**src/rtl/regfile_pkg.sv**
```systemverilog
// Shared widths, state encoding and reset data value for the integer pipe register file.
package regfile_pkg;

  localparam int unsigned DATA_W = 16;
  localparam int unsigned SEL_W  = 3;
  localparam int unsigned FLG_W  = 8;

  localparam logic [DATA_W-1:0] RST_DATA = '0;

  typedef enum logic [1:0] {
    StClear = 2'd0,
    StRun   = 2'd1,
    StExt   = 2'd2
  } state_e;

endpackage

```
**src/rtl/regfile_rdport.sv**
```systemverilog
// One registered read port with same-cycle writeback forwarding.
module regfile_rdport
  import regfile_pkg::*;
#(
  parameter int unsigned DW     = DATA_W,
  parameter int unsigned SW     = SEL_W,
  parameter int unsigned NR     = 2 ** SW,
  parameter bit          R0ZERO = 1'b0
) (
  input  logic             clk,
  input  logic             rst,
  input  logic             en,
  input  logic [SW-1:0]    sel,
  input  logic [NR*DW-1:0] regsFlat,
  input  logic             fwdEn,
  input  logic [SW-1:0]    fwdSel,
  input  logic [DW-1:0]    fwdDat,
  output logic [DW-1:0]    dat
);

  logic [DW-1:0] datD;

  always_comb begin
    datD = dat;
    if (en) begin
      if (fwdEn && (fwdSel == sel)) begin
        datD = fwdDat;
      end else begin
        datD = regsFlat[int'(sel)*DW +: DW];
      end
      // Hardwired zero overrides forwarding as well.
      if (R0ZERO && (sel == '0)) begin
        datD = '0;
      end
    end
  end

  always_ff @(posedge clk) begin
    if (rst) begin
      dat <= DW'(RST_DATA);
    end else begin
      dat <= datD;
    end
  end

endmodule

```
**src/rtl/regfile_resp.sv**
```systemverilog
// Register file responder: two read ports, pipe writeback, flags and an arbitrated external port.
// Define REGFILE_R0_ZERO_EN to make register 0 read as zero and discard writes to it.
module regfile_resp
  import regfile_pkg::*;
#(
  parameter int unsigned DW = DATA_W,
  parameter int unsigned SW = SEL_W,
  parameter int unsigned FW = FLG_W
) (
  input  logic          clk,
  input  logic          rst,
  input  logic [SW-1:0] aSel,
  input  logic [SW-1:0] bSel,
  output logic [DW-1:0] aDat,
  output logic [DW-1:0] bDat,
  input  logic [SW-1:0] cSel,
  input  logic [DW-1:0] cDat,
  input  logic          cWri,
  input  logic [FW-1:0] flgIn,
  input  logic          flgWri,
  output logic [FW-1:0] flgOut,
  output logic          regWt,
  input  logic          extReq,
  input  logic          extWe,
  input  logic [SW-1:0] extSel,
  input  logic [DW-1:0] extDin,
  output logic [DW-1:0] extDout,
  output logic          extAck
);

  localparam int unsigned NREGS = 2 ** SW;

`ifdef REGFILE_R0_ZERO_EN
  localparam bit R0Zero = 1'b1;
`else
  localparam bit R0Zero = 1'b0;
`endif

  state_e        stateQ, stateD;
  logic [SW-1:0] clrCnt;
  logic [DW-1:0] regs [NREGS];
  logic [NREGS*DW-1:0] regsFlat;

  logic active;
  logic extDo;
  logic pipeWr;
  logic extWr;

  for (genvar i = 0; i < NREGS; i++) begin : gen_flat
    assign regsFlat[i*DW +: DW] = regs[i];
  end

  assign active = (stateQ != StClear);
  assign regWt  = (stateQ != StRun);
  // The external access completes only in an EXT cycle the pipe leaves free.
  assign extDo  = (stateQ == StExt) && !cWri;
  assign pipeWr = active && cWri && !(R0Zero && (cSel == '0));
  assign extWr  = extDo && extWe && !(R0Zero && (extSel == '0));

  always_comb begin
    stateD = stateQ;
    unique case (stateQ)
      StClear: if (clrCnt == SW'(NREGS - 1)) stateD = StRun;
      StRun:   if (extReq && !cWri) stateD = StExt;
      StExt:   if (!cWri) stateD = StRun;
      default: stateD = StClear;
    endcase
  end

  always_ff @(posedge clk) begin
    if (rst) begin
      stateQ  <= StClear;
      clrCnt  <= '0;
      flgOut  <= '0;
      extDout <= DW'(RST_DATA);
      extAck  <= 1'b0;
    end else begin
      stateQ <= stateD;
      extAck <= extDo;
      if (stateQ == StClear) begin
        clrCnt <= clrCnt + 1'b1;
      end
      if (active && flgWri) begin
        flgOut <= flgIn;
      end
      if (extDo && !extWe) begin
        extDout <= regs[extSel];
      end
    end
  end

  // Array has no reset of its own; the CLEAR sweep zeroes it.
  always_ff @(posedge clk) begin
    if (!rst) begin
      if (stateQ == StClear) begin
        regs[clrCnt] <= DW'(RST_DATA);
      end else if (pipeWr) begin
        regs[cSel] <= cDat;
      end else if (extWr) begin
        regs[extSel] <= extDin;
      end
    end
  end

  regfile_rdport #(
    .DW     (DW),
    .SW     (SW),
    .NR     (NREGS),
    .R0ZERO (R0Zero)
  ) u_rdport_a (
    .clk      (clk),
    .rst      (rst),
    .en       (active),
    .sel      (aSel),
    .regsFlat (regsFlat),
    .fwdEn    (cWri),
    .fwdSel   (cSel),
    .fwdDat   (cDat),
    .dat      (aDat)
  );

  regfile_rdport #(
    .DW     (DW),
    .SW     (SW),
    .NR     (NREGS),
    .R0ZERO (R0Zero)
  ) u_rdport_b (
    .clk      (clk),
    .rst      (rst),
    .en       (active),
    .sel      (bSel),
    .regsFlat (regsFlat),
    .fwdEn    (cWri),
    .fwdSel   (cSel),
    .fwdDat   (cDat),
    .dat      (bDat)
  );

endmodule

```
**config.mk**
```make
export PLATFORM = ihp-sg13g2
export DESIGN_NAME = regfile_resp
export DESIGN_NICKNAME = d
export VERILOG_FILES = /design/src/rtl/regfile_pkg.sv /design/src/rtl/regfile_rdport.sv /design/src/rtl/regfile_resp.sv
export SDC_FILE = /design/constraint.sdc
export NUM_CORES = 1
export LEC_CHECK = 0
export BUFFER_PORTS_ARGS = -buffer_cell sg13g2_buf_2
export CAP_MARGIN = 20
export CORE_MARGIN = 17
export CORE_UTILIZATION = 55
export CTS_CLUSTER_SIZE = 8
export DETAILED_ROUTE_END_ITERATION = 7
export HOLD_SLACK_MARGIN = 0.08
export PLACE_DENSITY_LB_ADDON = 0.1
export SYNTH_ARGS = -nofsm -noshare
export SYNTH_HDL_FRONTEND = slang
export SYNTH_SLANG_ARGS = --single-unit
```
**constraint.sdc**
```tcl
create_clock -name clk -period 3.9 [get_ports clk]
set_input_delay 0 -clock clk [delete_from_list [all_inputs] [get_ports clk]]
set_output_delay 0 -clock clk [all_outputs]
set_load 0.02 [all_outputs]
```
# Word level (Yosys, flattened, before mapping)
# Memory sizes are Yosys's and may differ from the RTL's. A register that Yosys moved wholly into a read port is not among the register bits.
# Index checks and enable logic that the tools add are counted.
[op_classes]
reduce_logical = 15
eq_ne = 9
n_mux = 24
n_shift = 2
n_addsub = 1
[ops]
columns = ["operator", "count"]
rows = [
  ["128-bit by 8-bit variable part select with 16-bit output", 2],
  ["16-bit two-way mux", 4],
  ["16-bit OR reduction", 2],
  ["1-bit two-way mux", 14],
  ["1-bit logical AND", 8],
  ["3-bit equality test", 2],
  ["2-bit two-way mux", 3],
  ["3-bit two-way mux", 2],
  ["2-bit != test (second input constant)", 3],
  ["2-bit case mux with 3 select lines", 1],
  ["3-bit by 1-bit adder with 3-bit output (second input constant)", 1],
  ["3-bit equality test (second input constant)", 1],
  ["3-bit AND reduction", 1],
  ["2-bit by 1-bit equality test with 1-bit output (second input constant)", 1],
  ["2-bit equality test (second input constant)", 1],
  ["1-bit logical NOT", 2],
  ["2-bit logical NOT", 1],
  ["2-bit by 1-bit != test with 1-bit output (second input constant)", 1],
  ["2-bit nonzero test", 1],
]
[totals]
mem_bits_rw = 128
n_memories = 1
register_bits = 46
wordCells = 58
out_inout_bits = 58
[memory_table]
columns = ["name", "depth", "word_bits", "rd", "rd_clocked_by_memory_dff", "write_ports", "line", "text"]
rows = [
  ["regs", 8, 16, 9, 1, 1, "regfile_resp.sv:41", "logic [DW-1:0] regs [NREGS];"],
]

# Depth between registers and ports, before layout
# Gate-level depths: netlist (run 1).
[logic_depth]
depth_word = 10
depth_mapped = 10
mapped_depth_nobuf = 5

# By module
# From an unflattened synthesis (run 1), not the netlist that was laid out.
[hier_totals]
cells_unflattened = 1012
area_unflattened_um2 = 21172.8
[by_module_without_submodules]
columns = ["mod", "n_inst", "cells_each", "seq_area_each_um2", "area_each_um2"]
rows = [
  ["regfile_resp", 1, 594, 7740.2, 13963.6],
  ["regfile_rdport", 2, 209, 783.8, 3604.6],
]

# Least setup slack after synthesis (run 1)
# Ideal clock, no wire load.
[synth_timing]
path_kind = "register -> register"
start = "reg stateQ[0]"
end = "mem regs[4][14] (netlist name)"
t_required_ps = 3778
stages_incl_launch_ff = 10
setup_slack_ps = 2520
n_path_buf = 4
setup_ps = 122
t_arrival_ps = 1258
path_cell_list = "dfrbpq_1 -> buf_2 -> or2_1 -> buf_1 -> nand3_1 -> nand4_1 -> a221oi_1 -> buf_8 -> buf_16 -> mux2_1"
[synth_via]
elab_chain_len = 10
word_cells_on_any_way = 26
classes_between = "1 x eq/ne; 18 x mux; 7 x reduce/logical"
[synth_rtl]
columns = ["element", "line", "text"]
rows = [
  ["start, declared", "regfile_resp.sv:39", "state_e stateQ, stateD;"],
  ["start signal, assigned", "regfile_resp.sv:72", "stateQ <= StClear;"],
  ["start signal, assigned", "regfile_resp.sv:78", "stateQ <= stateD;"],
  ["2-bit equality test", "regfile_resp.sv:56", "assign extDo = (stateQ == StExt) && !cWri;"],
  ["1-bit logical AND", "regfile_resp.sv:56", ""],
  ["1-bit logical AND", "regfile_resp.sv:58", "assign extWr = extDo && extWe && !(R0Zero && (extSel == '0));"],
  ["1-bit two-way mux", "regfile_resp.sv:99", "end else if (extWr) begin"],
  ["1-bit two-way mux", "regfile_resp.sv:97", "end else if (pipeWr) begin"],
  ["1-bit two-way mux", "regfile_resp.sv:95", "if (stateQ == StClear) begin"],
  ["1-bit two-way mux", "regfile_resp.sv:94", "if (!rst) begin"],
  ["1-bit two-way mux (implied by the code)", "regfile_resp.sv:100", "regs[extSel] <= extDin;"],
  ["16-bit OR reduction (no line)", "--", ""],
  ["16-bit two-way mux (no line), or another cell as far along", "--", ""],
  ["end, declared", "regfile_resp.sv:41", ""],
]
# Several ways; a longest one is shown, not always the timed one.

# Final worst setup path (run 1)
[layout_timing]
start = "in cWri"
end = "mem regs[6][7] (netlist name)"
[layout_via]
elab_chain_len = 10
word_cells_on_any_way = 21
classes_between = "15 x mux; 6 x reduce/logical"
[layout_rtl]
columns = ["element", "line", "text"]
rows = [
  ["start, declared", "regfile_resp.sv:18", "input logic cWri,"],
  ["1-bit logical NOT", "--", ""],
  ["1-bit logical AND", "regfile_resp.sv:56", ""],
  ["1-bit logical AND", "regfile_resp.sv:58", ""],
  ["1-bit two-way mux", "regfile_resp.sv:99", ""],
  ["1-bit two-way mux", "regfile_resp.sv:97", ""],
  ["1-bit two-way mux", "regfile_resp.sv:95", ""],
  ["1-bit two-way mux", "regfile_resp.sv:94", ""],
  ["1-bit two-way mux (implied by the code)", "regfile_resp.sv:100", ""],
  ["16-bit OR reduction (no line)", "--", ""],
  ["16-bit two-way mux (no line), or another cell as far along", "--", ""],
]
# Several ways; a longest one is shown, not always the timed one.

==> metrics.log, run 1 <==
INFO  metric synth_top_cells_by_area = dfrbpq_1, mux4_1, mux2_1
INFO  metric ys_types = 30
INFO  metric gp_congestion = 0.513
INFO  metric clk-insertion-delay-late = 0.37 ns
INFO  metric ctsHtreeMaxLevel = 5
INFO  metric timing.setup.tns = 0 ns
INFO  metric clock_power_share = 38.0%
INFO  metric switchingPower = 774 uW
INFO  metric layout-drive-gt1-share = 12.7%
INFO  metric wire_per_inst = 32.6 um
INFO  metric crit_required = 4.15 ns
INFO  metric worst-slew-pin-transition = 0.587 ns
INFO  metric r2r_setup_slack = 1.81 ns
INFO  metric syn_area_per_cell = 22.1 um2
INFO  metric slew_viol_final = 0
INFO  metric sink_count_of_the_clock_tree = 190
INFO  metric die_height = 225 um
INFO  metric cts-resized-gates = 0
INFO  metric fin_worst_skew = 0.00588 ns
INFO  metric route.detailed.drc = 0
INFO  metric synth-seq-cells = 190
INFO  metric detail_route.first_pass.iterations = 4
INFO  metric global_route.overflow_total = 0
INFO  metric num-fill-cells = 1500
INFO  metric die_area = 50500 um2
INFO  metric ir_worst_vdd = 3.19 mV
INFO  metric wl_metal3 = 20800 um
INFO  metric timing_worst_setup_path_type = input port to flip-flop
INFO  metric grt_antenna_before_repair = 0
INFO  metric tritoncts_clock_tree = built
INFO  metric drv_cap = 0
INFO  metric ff_latch_area = 9310 um2
INFO  metric worst_setup_hold_path_clk_slew = 0.03 ns
INFO  metric antenna_violating_nets_post_route = 0
INFO  metric route.detailed.vias_per_inst = 6.16
INFO  metric power.switching_fraction = 16.0%
INFO  metric timing.final.setup_violations = 0
INFO  metric multi_input_gate_area = 9540 um2
INFO  metric yosysMostFrequentCell = dfrbpq_1
INFO  metric slew_headroom = 76.6%
INFO  metric timing.rr.start = stateQ[1]
INFO  metric die-width = 225 um
INFO  metric status = finished, violations left
INFO  metric worst_r2r_path_depth = 6
INFO  metric routed_metal4_length = 679 um
INFO  metric layout_area_overhead = 21.9%
INFO  metric worstHoldPathType = input port to flip-flop
INFO  metric crit_path_frequent_cell = buf_1
INFO  metric yosysTopAreaCell = dfrbpq_1
INFO  metric groute.usage.overall = 11.1%
INFO  metric synth_warnings = 1
INFO  metric cp.arrival = 2.46 ns
INFO  metric num-nets-final = 1356
INFO  metric first_pass_grt_wire_length = 64100 um
INFO  metric ys.flop_type = dfrbpq_1
INFO  metric critical-path-slowest-cell = a221oi_1
INFO  metric cts-root-buf = buf_8
INFO  metric place_hpwl = 32100 um
INFO  metric power_density = 198 nW/um2
INFO  metric min-delay-start = cSel[1]
INFO  metric wl_metal2 = 20800 um
INFO  metric floorplan.core_area = 35200 um2
INFO  metric hold_path_end = u_rdport_a.dat[0]
INFO  metric maxClockFrequency = 0.453 GHz
INFO  metric n_antenna_cell = 0
INFO  metric cell_internal_pwr = 4060 uW
INFO  metric placement_rows = 49
INFO  metric drt_wl_total = 42400 um
INFO  metric cts_inserted_buffers = 49
INFO  metric synthesis.area = 20000 um2
INFO  metric placement.setup.worst_slack = 1.75 ns
INFO  metric power_frac_seq = 55.0%
INFO  metric critPathMaxFanout = 8
INFO  metric post-route-period-util = 56.6%
INFO  metric clock_tree.buffer_depth = 3
INFO  metric instances_no_fill = 1298
INFO  metric synth_top_cell_area_share = 46.5%
INFO  metric synth-seq-area-share = 46.5%
INFO  metric grt_setup_unrepaired = false
INFO  metric taps = 0
INFO  metric cells_after_synth = 904
INFO  metric fin_crit = 2.21 ns
INFO  metric place.detailed.instances = 1196
INFO  metric hold_viol = 0
INFO  metric numPortBuffers = 115
INFO  metric postCtsSetupRepairBufs = 0
INFO  metric critPathMaxStageDelay = 0.56 ns
INFO  metric initial_standard_cell_utilization_of_the_core = 56.8%
INFO  metric p_leak = 0.857 uW
INFO  metric hold-path-cell-count = 6
INFO  metric violation_count_after_the_first_detailed_route_iteration = 422
INFO  metric violations = fanout limit
INFO  metric grt_pass1_vias = 8616
INFO  metric num_vias = 7993
INFO  metric rr_endpoint = regs[6][7]
INFO  metric start_kind = input port
INFO  metric fanout_violations = 1
INFO  metric grt_max_degree = 17
INFO  metric crit_chain = dlygate4sd3_1 > buf_2 > buf_1 > nand2b_1 > o21ai_1 > nand4_1 > a221oi_1 > buf_1 > mux2_1
INFO  metric synth_common_cells = dfrbpq_1, mux2_1, mux4_1
INFO  metric combinationalPowerShare = 7.1%
INFO  metric finalWorstSetupSlack = 1.69 ns
INFO  metric ioPinCount = 116
INFO  metric type_of_destination_of_the_critical_path = flip-flop
-- sequential cells by signal (all words and copies together), names as in the netlist --
signal	count
regs	128
extDout	16
u_rdport_a.dat	16
u_rdport_b.dat	16
flgOut	8
clrCnt	3
stateQ	2
extAck	1
-- power by group through the flow --
stage / combinational [uW] / sequential (uW) / clock (uW)
finish: 342 / 2660 / 1840
global route: 363 / 2660 / 1930
CTS: 335 / 2660 / 1850
detailed placement: 314 / 2680 / 0
global placement: 313 / 2680 / 0
floorplan: 255 / 2680 / 0
-- how the worst max path moves through the flow --
stage,startpoint,to,slack [ns],cells past startpoint
detailed placement,cWri,regs[6][7],1.75,8
floorplan,stateQ[0],regs[4][14],2.52,9
finish,cWri,regs[6][7],1.69,9
global route,cWri,regs[6][4],1.53,9
global placement,cWri,regs[6][10],1.79,8
CTS,cWri,regs[6][7],1.76,9
-- layout by cell type, fill, tap and decap left out, types with 17 or more instances in the layout --
cell           instances
dfrbpq_1             190
tiehi                190
mux2_1               144
buf_2                115
mux4_1                96
buf_1                 90
o21ai_1               86
dlygate4sd3_1         51
nor2_1                44
a21oi_1               43
nand2_1               40
nand2b_1              36
a21o_1                33
buf_8                 33
inv_1                 23
nor3_1                17
-- cell type report --
type	count	area share [%]
Clock buffer	49	6.17
Timing Repair Buffer	256	10.4
Inverter	21	0.469
Sequential cell	190	38.2
Multi-Input combinational cell	590	39.1
Tie cell	190	5.65
Clock inverter	2	0.0446
-- stage by stage --
stage | area (um2) | power (uW) | hold WS, ns | utilization, %
CTS | 24400 | 4840 | 0.0993 | 69.3
detailed placement | 22000 | 3000 | 0.180 | 62.6
floorplan | 21400 | 2940 | 0.106 | -
finish | 24400 | 4840 | 0.122 | 69.3
global route | 24400 | 4950 | 0.129 | 69.3
global placement | 22000 | 3000 | 0.172 | 62.6
-- kinds of logic after synthesis --
group | Yosys count | share of synthesized area (%)
AOI/OAI and AO/OA | 167 | 8.29
other | 1 | 0.0363
and+or+nand+nor | 174 | 7.42
muxes | 240 | 31.3
xor gates and xnor gates | 9 | 0.653
buffers and inverters | 123 | 5.77
DFF | 190 | 46.5
-- per-layer routing --
metal	up-vias	part of all wire [%]	track usage, %
Metal1	4174	-	-
Metal2	3693	49	25.4
Metal3	120	49	19.4
Metal4	6	1.6	0.0432
Metal5	-	0.11	0
-- worst max-delay path, delay by kind of cell --
family | cells | cell delay [ns]
mux | 1 | 0.22
simple gates | 2 | 0.49
buf+inv | 4 | 0.99
compound gates | 2 | 0.75
-- timing repair --
| action | in CTS | in global routing |
|---|---|---|
| setup endpoints to repair | 0 | 0 |
| hold buffers | 51 | 0 |
| hold endpoints to repair | 56 | 0 |
Note: power is estimated with default switching activity, not from simulation.
==> run 2: changes to the inputs <==
- clock period: 3.9 -> 2.2 ns (I/O delays scaled with it)
==> metrics.log, run 2 (same netlist as run 1, synthesis figures left out) <==
INFO  metric initial_standard_cell_utilization_of_the_core = 56.8% (unchanged)
INFO  metric placement_rows = 49 (unchanged)
INFO  metric clk-insertion-delay-late = 0.38 ns (about the same)
INFO  metric finalWorstSetupSlack = 0.237 ns (-1.46 ns)
INFO  metric critPathMaxFanout = 8 (unchanged)
INFO  metric fanout_violations = 1 (unchanged)
INFO  metric drv_cap = 0 (unchanged)
INFO  metric crit_chain = nor2b_1 > nand3_1 > buf_1 > buf_1 > buf_1 > o21ai_1 > mux2_1
INFO  metric worstHoldPathType = input port to flip-flop
INFO  metric layout_common_cells = dfrbpq_1, tiehi, mux2_1, buf_2, mux4_1
INFO  metric critical-path-slowest-cell = o21ai_1
INFO  metric layout-drive-gt1-share = 13.5% (+0.81 points)
INFO  metric worst_setup_hold_path_clk_slew = 0.03 ns (about the same)
INFO  metric critPathMaxStageDelay = 0.51 ns (-0.05 ns)
INFO  metric layout_area_overhead = 22.3%
INFO  metric start_kind = flip-flop
INFO  metric die_area = 50500 um2 (unchanged)
INFO  metric wl_metal3 = 21500 um (+3.2%)
INFO  metric wire_per_inst = 33.4 um (+2.2%)
INFO  metric violations = fanout limit
INFO  metric grt_pass1_vias = 8641 (+0.29%)
INFO  metric ir_worst_vdd = 4.36 mV (+37%)
INFO  metric worst-slew-pin-transition = 0.607 ns (+0.0205 ns)
INFO  metric fin_worst_skew = 0.00778 ns (+0.00190 ns)
INFO  metric grt_setup_unrepaired = false
INFO  metric gr-usage-metal3 = 19.8% (+0.38 points)
INFO  metric route.detailed.vias_per_inst = 6.26 (+1.7%)
INFO  metric timing.final.setup_violations = 0 (unchanged)
INFO  metric grt_use_metal4 = 0.0604% (+0.017 points)
INFO  metric largest_reg_flops = 128 (unchanged)
INFO  metric post-route-period-util = 89.2%
INFO  metric global_route.overflow_total = 0 (unchanged)
INFO  metric cp.arrival = 2.21 ns (-0.25 ns)
INFO  metric type_of_destination_of_the_critical_path = flip-flop
INFO  metric cts-root-buf = buf_8
INFO  metric ioPinCount = 116 (unchanged)
INFO  metric numPortBuffers = 115 (unchanged)
INFO  metric first_pass_grt_wire_length = 65400 um (+2.0%)
INFO  metric metal2_usage = 26.2% (+0.80 points)
INFO  metric timing_worst_setup_path_type = flip-flop to flip-flop
INFO  metric detail_route.first_pass.iterations = 5 (+1)
INFO  metric grt_max_degree = 17 (unchanged)
INFO  metric tritoncts_clock_tree = built
INFO  metric hold_viol = 0 (unchanged)
INFO  metric cts_inserted_buffers = 49 (unchanged)
INFO  metric floorplan.core_area = 35200 um2 (unchanged)
INFO  metric maxClockFrequency = 0.510 GHz
INFO  metric gp_congestion = 0.509 (-0.88%)
INFO  metric wl_metal2 = 21200 um (+2.2%)
INFO  metric crit_path_frequent_cell = buf_1
INFO  metric ctsHtreeMaxLevel = 5 (unchanged)
INFO  metric critPathTopFamily = buffers and inverters
INFO  metric route.detailed.drc = 0 (unchanged)
INFO  metric max_flop_register = regs
INFO  metric grt_antenna_before_repair = 0 (unchanged)
INFO  metric num_vias = 8200 (+2.6%)
INFO  metric slew_viol_final = 0 (unchanged)
INFO  metric groute.usage.overall = 11.4% (+0.29 points)
INFO  metric violation_count_after_the_first_detailed_route_iteration = 399 (-5.5%)
INFO  metric cts-resized-gates = 0 (unchanged)
INFO  metric place_hpwl = 32600 um (+1.4%)
INFO  metric sink_count_of_the_clock_tree = 190 (unchanged)
INFO  metric timing.setup.tns = 0 ns (unchanged)
INFO  metric global_route.peak_usage_layer = Metal2
INFO  metric clock_tree.buffer_depth = 3 (unchanged)
INFO  metric status = finished, violations left
INFO  metric fin_crit = 1.96 ns
INFO  metric die-width = 225 um (unchanged)
INFO  metric critPathBufInv = 3 (-1)
INFO  metric p_leak = 0.846 uW (-1.2%)
INFO  metric placement.setup.worst_slack = 0.146 ns (-1.61 ns)
INFO  metric taps = 0 (unchanged)
INFO  metric antenna_violating_nets_post_route = 0 (unchanged)
INFO  metric n_antenna_cell = 0 (unchanged)
INFO  metric power_density = 351 nW/um2 (+77%)
INFO  metric crit_required = 2.45 ns (-1.70 ns)
INFO  metric num-nets-final = 1367 (+0.81%)
INFO  metric die_height = 225 um (unchanged)
INFO  metric slew_headroom = 75.8% (-0.82 points)
INFO  metric drt_wl_total = 43700 um (+3.1%)
INFO  metric routed_metal4_length = 911 um (+34%)
==> run 2: changes by cell type in the layout (fill, tap and decap cells not counted), sizes merged <==
cell / previous run / this run
dlygate4sd3: 51 / 49
buf: 254 / 267
==> run 2: final timing paths <==
path                     startpoint  cells past startpoint                end  slack (ns)
setup / recovery          stateQ[1]                      7        regs[3][11]        0.24
hold reg to reg   u_rdport_a.dat[8]                      1  u_rdport_a.dat[8]        0.31
hold / removal              bSel[1]                      5  u_rdport_b.dat[1]        0.09
setup reg to reg          stateQ[1]                      7        regs[3][11]        0.24
==> run 2: worst reg2reg max path: stages (launching register included) <==
cell	delay (ns)
dfrbpq_1	0.23
nor2b_1	0.19
nand3_1	0.18
buf_1	0.16
buf_1	0.14
buf_1	0.22
o21ai_1	0.51
mux2_1	0.22
==> run 2: layer usage <==
| layer | share of wire [%] | vias up |
|---|---|---|
| Metal5 | 0 | - |
| Metal4 | 2.1 | 0 |
| Metal3 | 49 | 163 |
| Metal2 | 49 | 3847 |
| Metal1 | - | 4190 |
==> run 2: layout make-up <==
class / instances / area, um2
Sequential cell: 190 / 9310
Timing Repair Buffer: 267 / 2620
Clock buffer: 49 / 1500
Inverter: 21 / 114
Clock inverter: 2 / 10.9
Multi-Input combinational cell: 590 / 9540
Fill cell: 1513 / 10700
Tie cell: 190 / 1380
==> run 2: report_power, final <==
group | switching, uW | internal (uW) | total [uW]
logic | 273 | 341 | 615
clock network | 1090 | 2160 | 3250
registers | 13.6 | 4700 | 4720
==> run 2: through the flow <==
stage / cells / area [um2] / utilization, % / hold slack [ns] / total power [uW]
after global placement: 1207 / 22100 / 62.9 / 0.172 / 5320
after floorplan: 1093 / 21400 / - / 0.106 / 5200
after detailed placement: 1207 / 22100 / 62.9 / 0.176 / 5320
after CTS: 1307 / 24500 / 69.5 / 0.0852 / 8580
after global routing: 1309 / 24500 / 69.5 / 0.103 / 8770
final: 1309 / 24500 / 69.5 / 0.0921 / 8580
==> run 2: what timing repair did <==
item                                   in CTS  in global routing
setup endpoints to repair                   0                  7
setup buffers                               0                  2
endpoints found under the hold margin      52                  0
hold buffers                               49                  0
==> run 3: changes to the inputs <==
- CORE_UTILIZATION: 55 -> 54
- clock period: 2.2 -> 1.7 ns (I/O delays scaled with it)
==> metrics.log, run 3 (same netlist as run 1, synthesis figures left out) <==
INFO  metric status = finished, violations left
INFO  metric violations = fanout limit
INFO  metric grt_setup_unrepaired = false
INFO  metric die_area = 51300 um2 (+1.6%)
INFO  metric drt_wl_total = 43300 um (-0.85%)
INFO  metric floorplan.core_area = 36300 um2 (+3.1%)
INFO  metric critPathMaxFanout = 6 (-2)
INFO  metric cts-root-buf = buf_8
INFO  metric wl_metal3 = 21800 um (+1.6%)
INFO  metric slew_viol_final = 0 (unchanged)
INFO  metric wl_metal2 = 20600 um (-3.3%)
INFO  metric timing.setup.tns = 0 ns (unchanged)
INFO  metric num-fill-cells = 1593 (+5.3%)
INFO  metric place_hpwl = 32300 um (-0.68%)
INFO  metric n_antenna_cell = 0 (unchanged)
INFO  metric layout-drive-gt1-share = 15.3% (+1.8 points)
INFO  metric design_area = 24900 um2 (+1.8%)
INFO  metric cp.arrival = 1.85 ns (-0.36 ns)
INFO  metric maxClockFrequency = 0.627 GHz (+23%)
INFO  metric ctsHtreeMaxLevel = 5 (unchanged)
INFO  metric worst_setup_hold_path_clk_slew = 0.03 ns (about the same)
INFO  metric routed_metal4_length = 888 um (-2.5%)
INFO  metric fanout_violations = 1 (unchanged)
INFO  metric hold_viol = 0 (unchanged)
INFO  metric taps = 0 (unchanged)
INFO  metric largest_reg_flops = 128 (unchanged)
INFO  metric detail_route.first_pass.iterations = 5 (unchanged)
INFO  metric gp_congestion = 0.442 (-13%)
INFO  metric grt_pass1_vias = 8789 (+1.7%)
INFO  metric start_kind = flip-flop
INFO  metric p_leak = 0.891 uW (+5.3%)
INFO  metric layout_common_cells = tiehi, dfrbpq_1, mux2_1, buf_2, buf_1
INFO  metric crit_required = 1.96 ns (-0.49 ns)
INFO  metric global_route.overflow_total = 0 (unchanged)
INFO  metric power_density = 447 nW/um2 (+27%)
INFO  metric timing.final.setup_violations = 0 (unchanged)
INFO  metric antenna_violating_nets_post_route = 0 (unchanged)
INFO  metric ir_worst_vdd = 8.25 mV (+89%)
INFO  metric die-width = 227 um (+0.78%)
INFO  metric placement_rows = 50 (+2.0%)
INFO  metric grt_antenna_before_repair = 0 (unchanged)
INFO  metric placement.cell_area = 22600 um2 (+2.2%)
INFO  metric groute.usage.overall = 11.2% (-0.17 points)
INFO  metric slew_headroom = 82.6% (+6.8 points)
INFO  metric worst_r2r_path_depth = 7 (unchanged)
INFO  metric max_flop_register = regs
INFO  metric post-route-util = 68.7% (-0.88 points)
INFO  metric timing_worst_setup_path_type = flip-flop to flip-flop
INFO  metric die_height = 227 um (+0.78%)
INFO  metric tritoncts_clock_tree = built
INFO  metric fin_crit = 1.60 ns (-0.367 ns)
INFO  metric numPortBuffers = 115 (unchanged)
INFO  metric num_vias = 8151 (-0.60%)
INFO  metric first_pass_grt_wire_length = 65200 um (-0.35%)
INFO  metric route.detailed.vias_per_inst = 6.06 (-3.2%)
INFO  metric clock_tree.buffer_depth = 3 (unchanged)
INFO  metric initial_standard_cell_utilization_of_the_core = 55.2% (-1.7 points)
INFO  metric grt_max_degree = 17 (unchanged)
INFO  metric fin_worst_skew = 0.0102 ns (+0.00240 ns)
INFO  metric post-route-period-util = 93.8% (+4.6 points)
INFO  metric layout_commonest_cell = tiehi
INFO  metric type_of_destination_of_the_critical_path = flip-flop
INFO  metric clk-insertion-delay-late = 0.38 ns (about the same)
INFO  metric hold-path-cell-count = 5 (unchanged)
INFO  metric multi_input_gate_area = 9550 um2 (about the same)
INFO  metric worstHoldPathType = input port to flip-flop
INFO  metric violation_count_after_the_first_detailed_route_iteration = 444 (+11%)
INFO  metric worst-slew-pin-transition = 0.437 ns (-0.171 ns)
INFO  metric sink_count_of_the_clock_tree = 190 (unchanged)
INFO  metric drv_cap = 0 (unchanged)
INFO  metric num-nets-final = 1402 (+2.6%)
INFO  metric ioPinCount = 116 (unchanged)
INFO  metric wire_per_inst = 32.2 um (-3.4%)
INFO  metric ff_latch_area = 9310 um2 (about the same)
INFO  metric cts_inserted_buffers = 49 (unchanged)
INFO  metric layout_area_overhead = 24.5%
INFO  metric route.detailed.drc = 0 (unchanged)
[run 3: cell types whose count changed in the layout (fill, tap and decap cells not counted)]
cell / change
dfrbpq_1: -2
buf_4: +9
dlygate4sd3_1: -6
and2_2: +1
nor2b_2: +1
dfrbpq_2: +2
buf_2: +7
and2_1: -1
buf_1: +16
buf_8: +9
nor2b_1: -1
[run 3: final timing paths]
check | from | slack (ns) | to
worst max-delay path | stateQ[0] | 0.10 | flgOut[3]
worst min-delay path | extSel[0] | 0.12 | extDout[10]
worst max register to register | stateQ[0] | 0.10 | flgOut[3]
worst min register to register | flgOut[2] | 0.30 | flgOut[2]
[run 3: layout make-up]
class	count	area share [%]
multi-input combinational	590	38.3
clock inverter	2	0.0437
inverter	21	0.459
clock buffer	49	6.04
timing repair buffer	302	12.2
tie	190	5.54
sequential	190	37.4
[run 3: routing by layer]
metal	vias to the layer above	share of wire (%)	track usage (%)
Metal5	-	0	0
Metal4	0	2.1	0.0341
Metal3	141	50	20.2
Metal2	3742	47	24.9
Metal1	4268	-	-
[run 3: where the power goes]
group / switching, uW / internal [uW] / total [uW]
Clock: 1400 / 2800 / 4190
Combinational: 358 / 467 / 826
Sequential: 17.8 / 6090 / 6100
[run 3: per-stage QoR]
| stage | hold WS [ns] | power, uW | setup slack, ns | cells |
|---|---|---|---|---|
| floorplan | 0.106 | 6730 | 0.320 | 1093 |
| global placement | 0.170 | 6920 | 0.00793 | 1244 |
| detailed placement | 0.175 | 6920 | -0.0567 | 1244 |
| CTS | 0.0899 | 11100 | 0.0142 | 1339 |
| global route | 0.0884 | 11400 | 0.0260 | 1344 |
| finish | 0.123 | 11100 | 0.105 | 1344 |
[run 3: critical path: stages (launching register included)]
cell and delay (ns):
dfrbpq_2 0.21, or2_1 0.10, buf_2 0.11, and2_2 0.14
nand2_1 0.07, dlygate4sd3_1 0.39, a21oi_1 0.08, dlygate4sd3_1 0.38
[run 3: timing repair]
item / 4_1_cts / 5_1_grt
pin swaps: 1 / 3
resized for setup: 0 / 7
cloned: 0 / 0
setup buffers: 2 / 4
hold buffers: 42 / 1
endpoints found under the hold margin: 67 / 2
endpoints found under the setup margin: 16 / 42
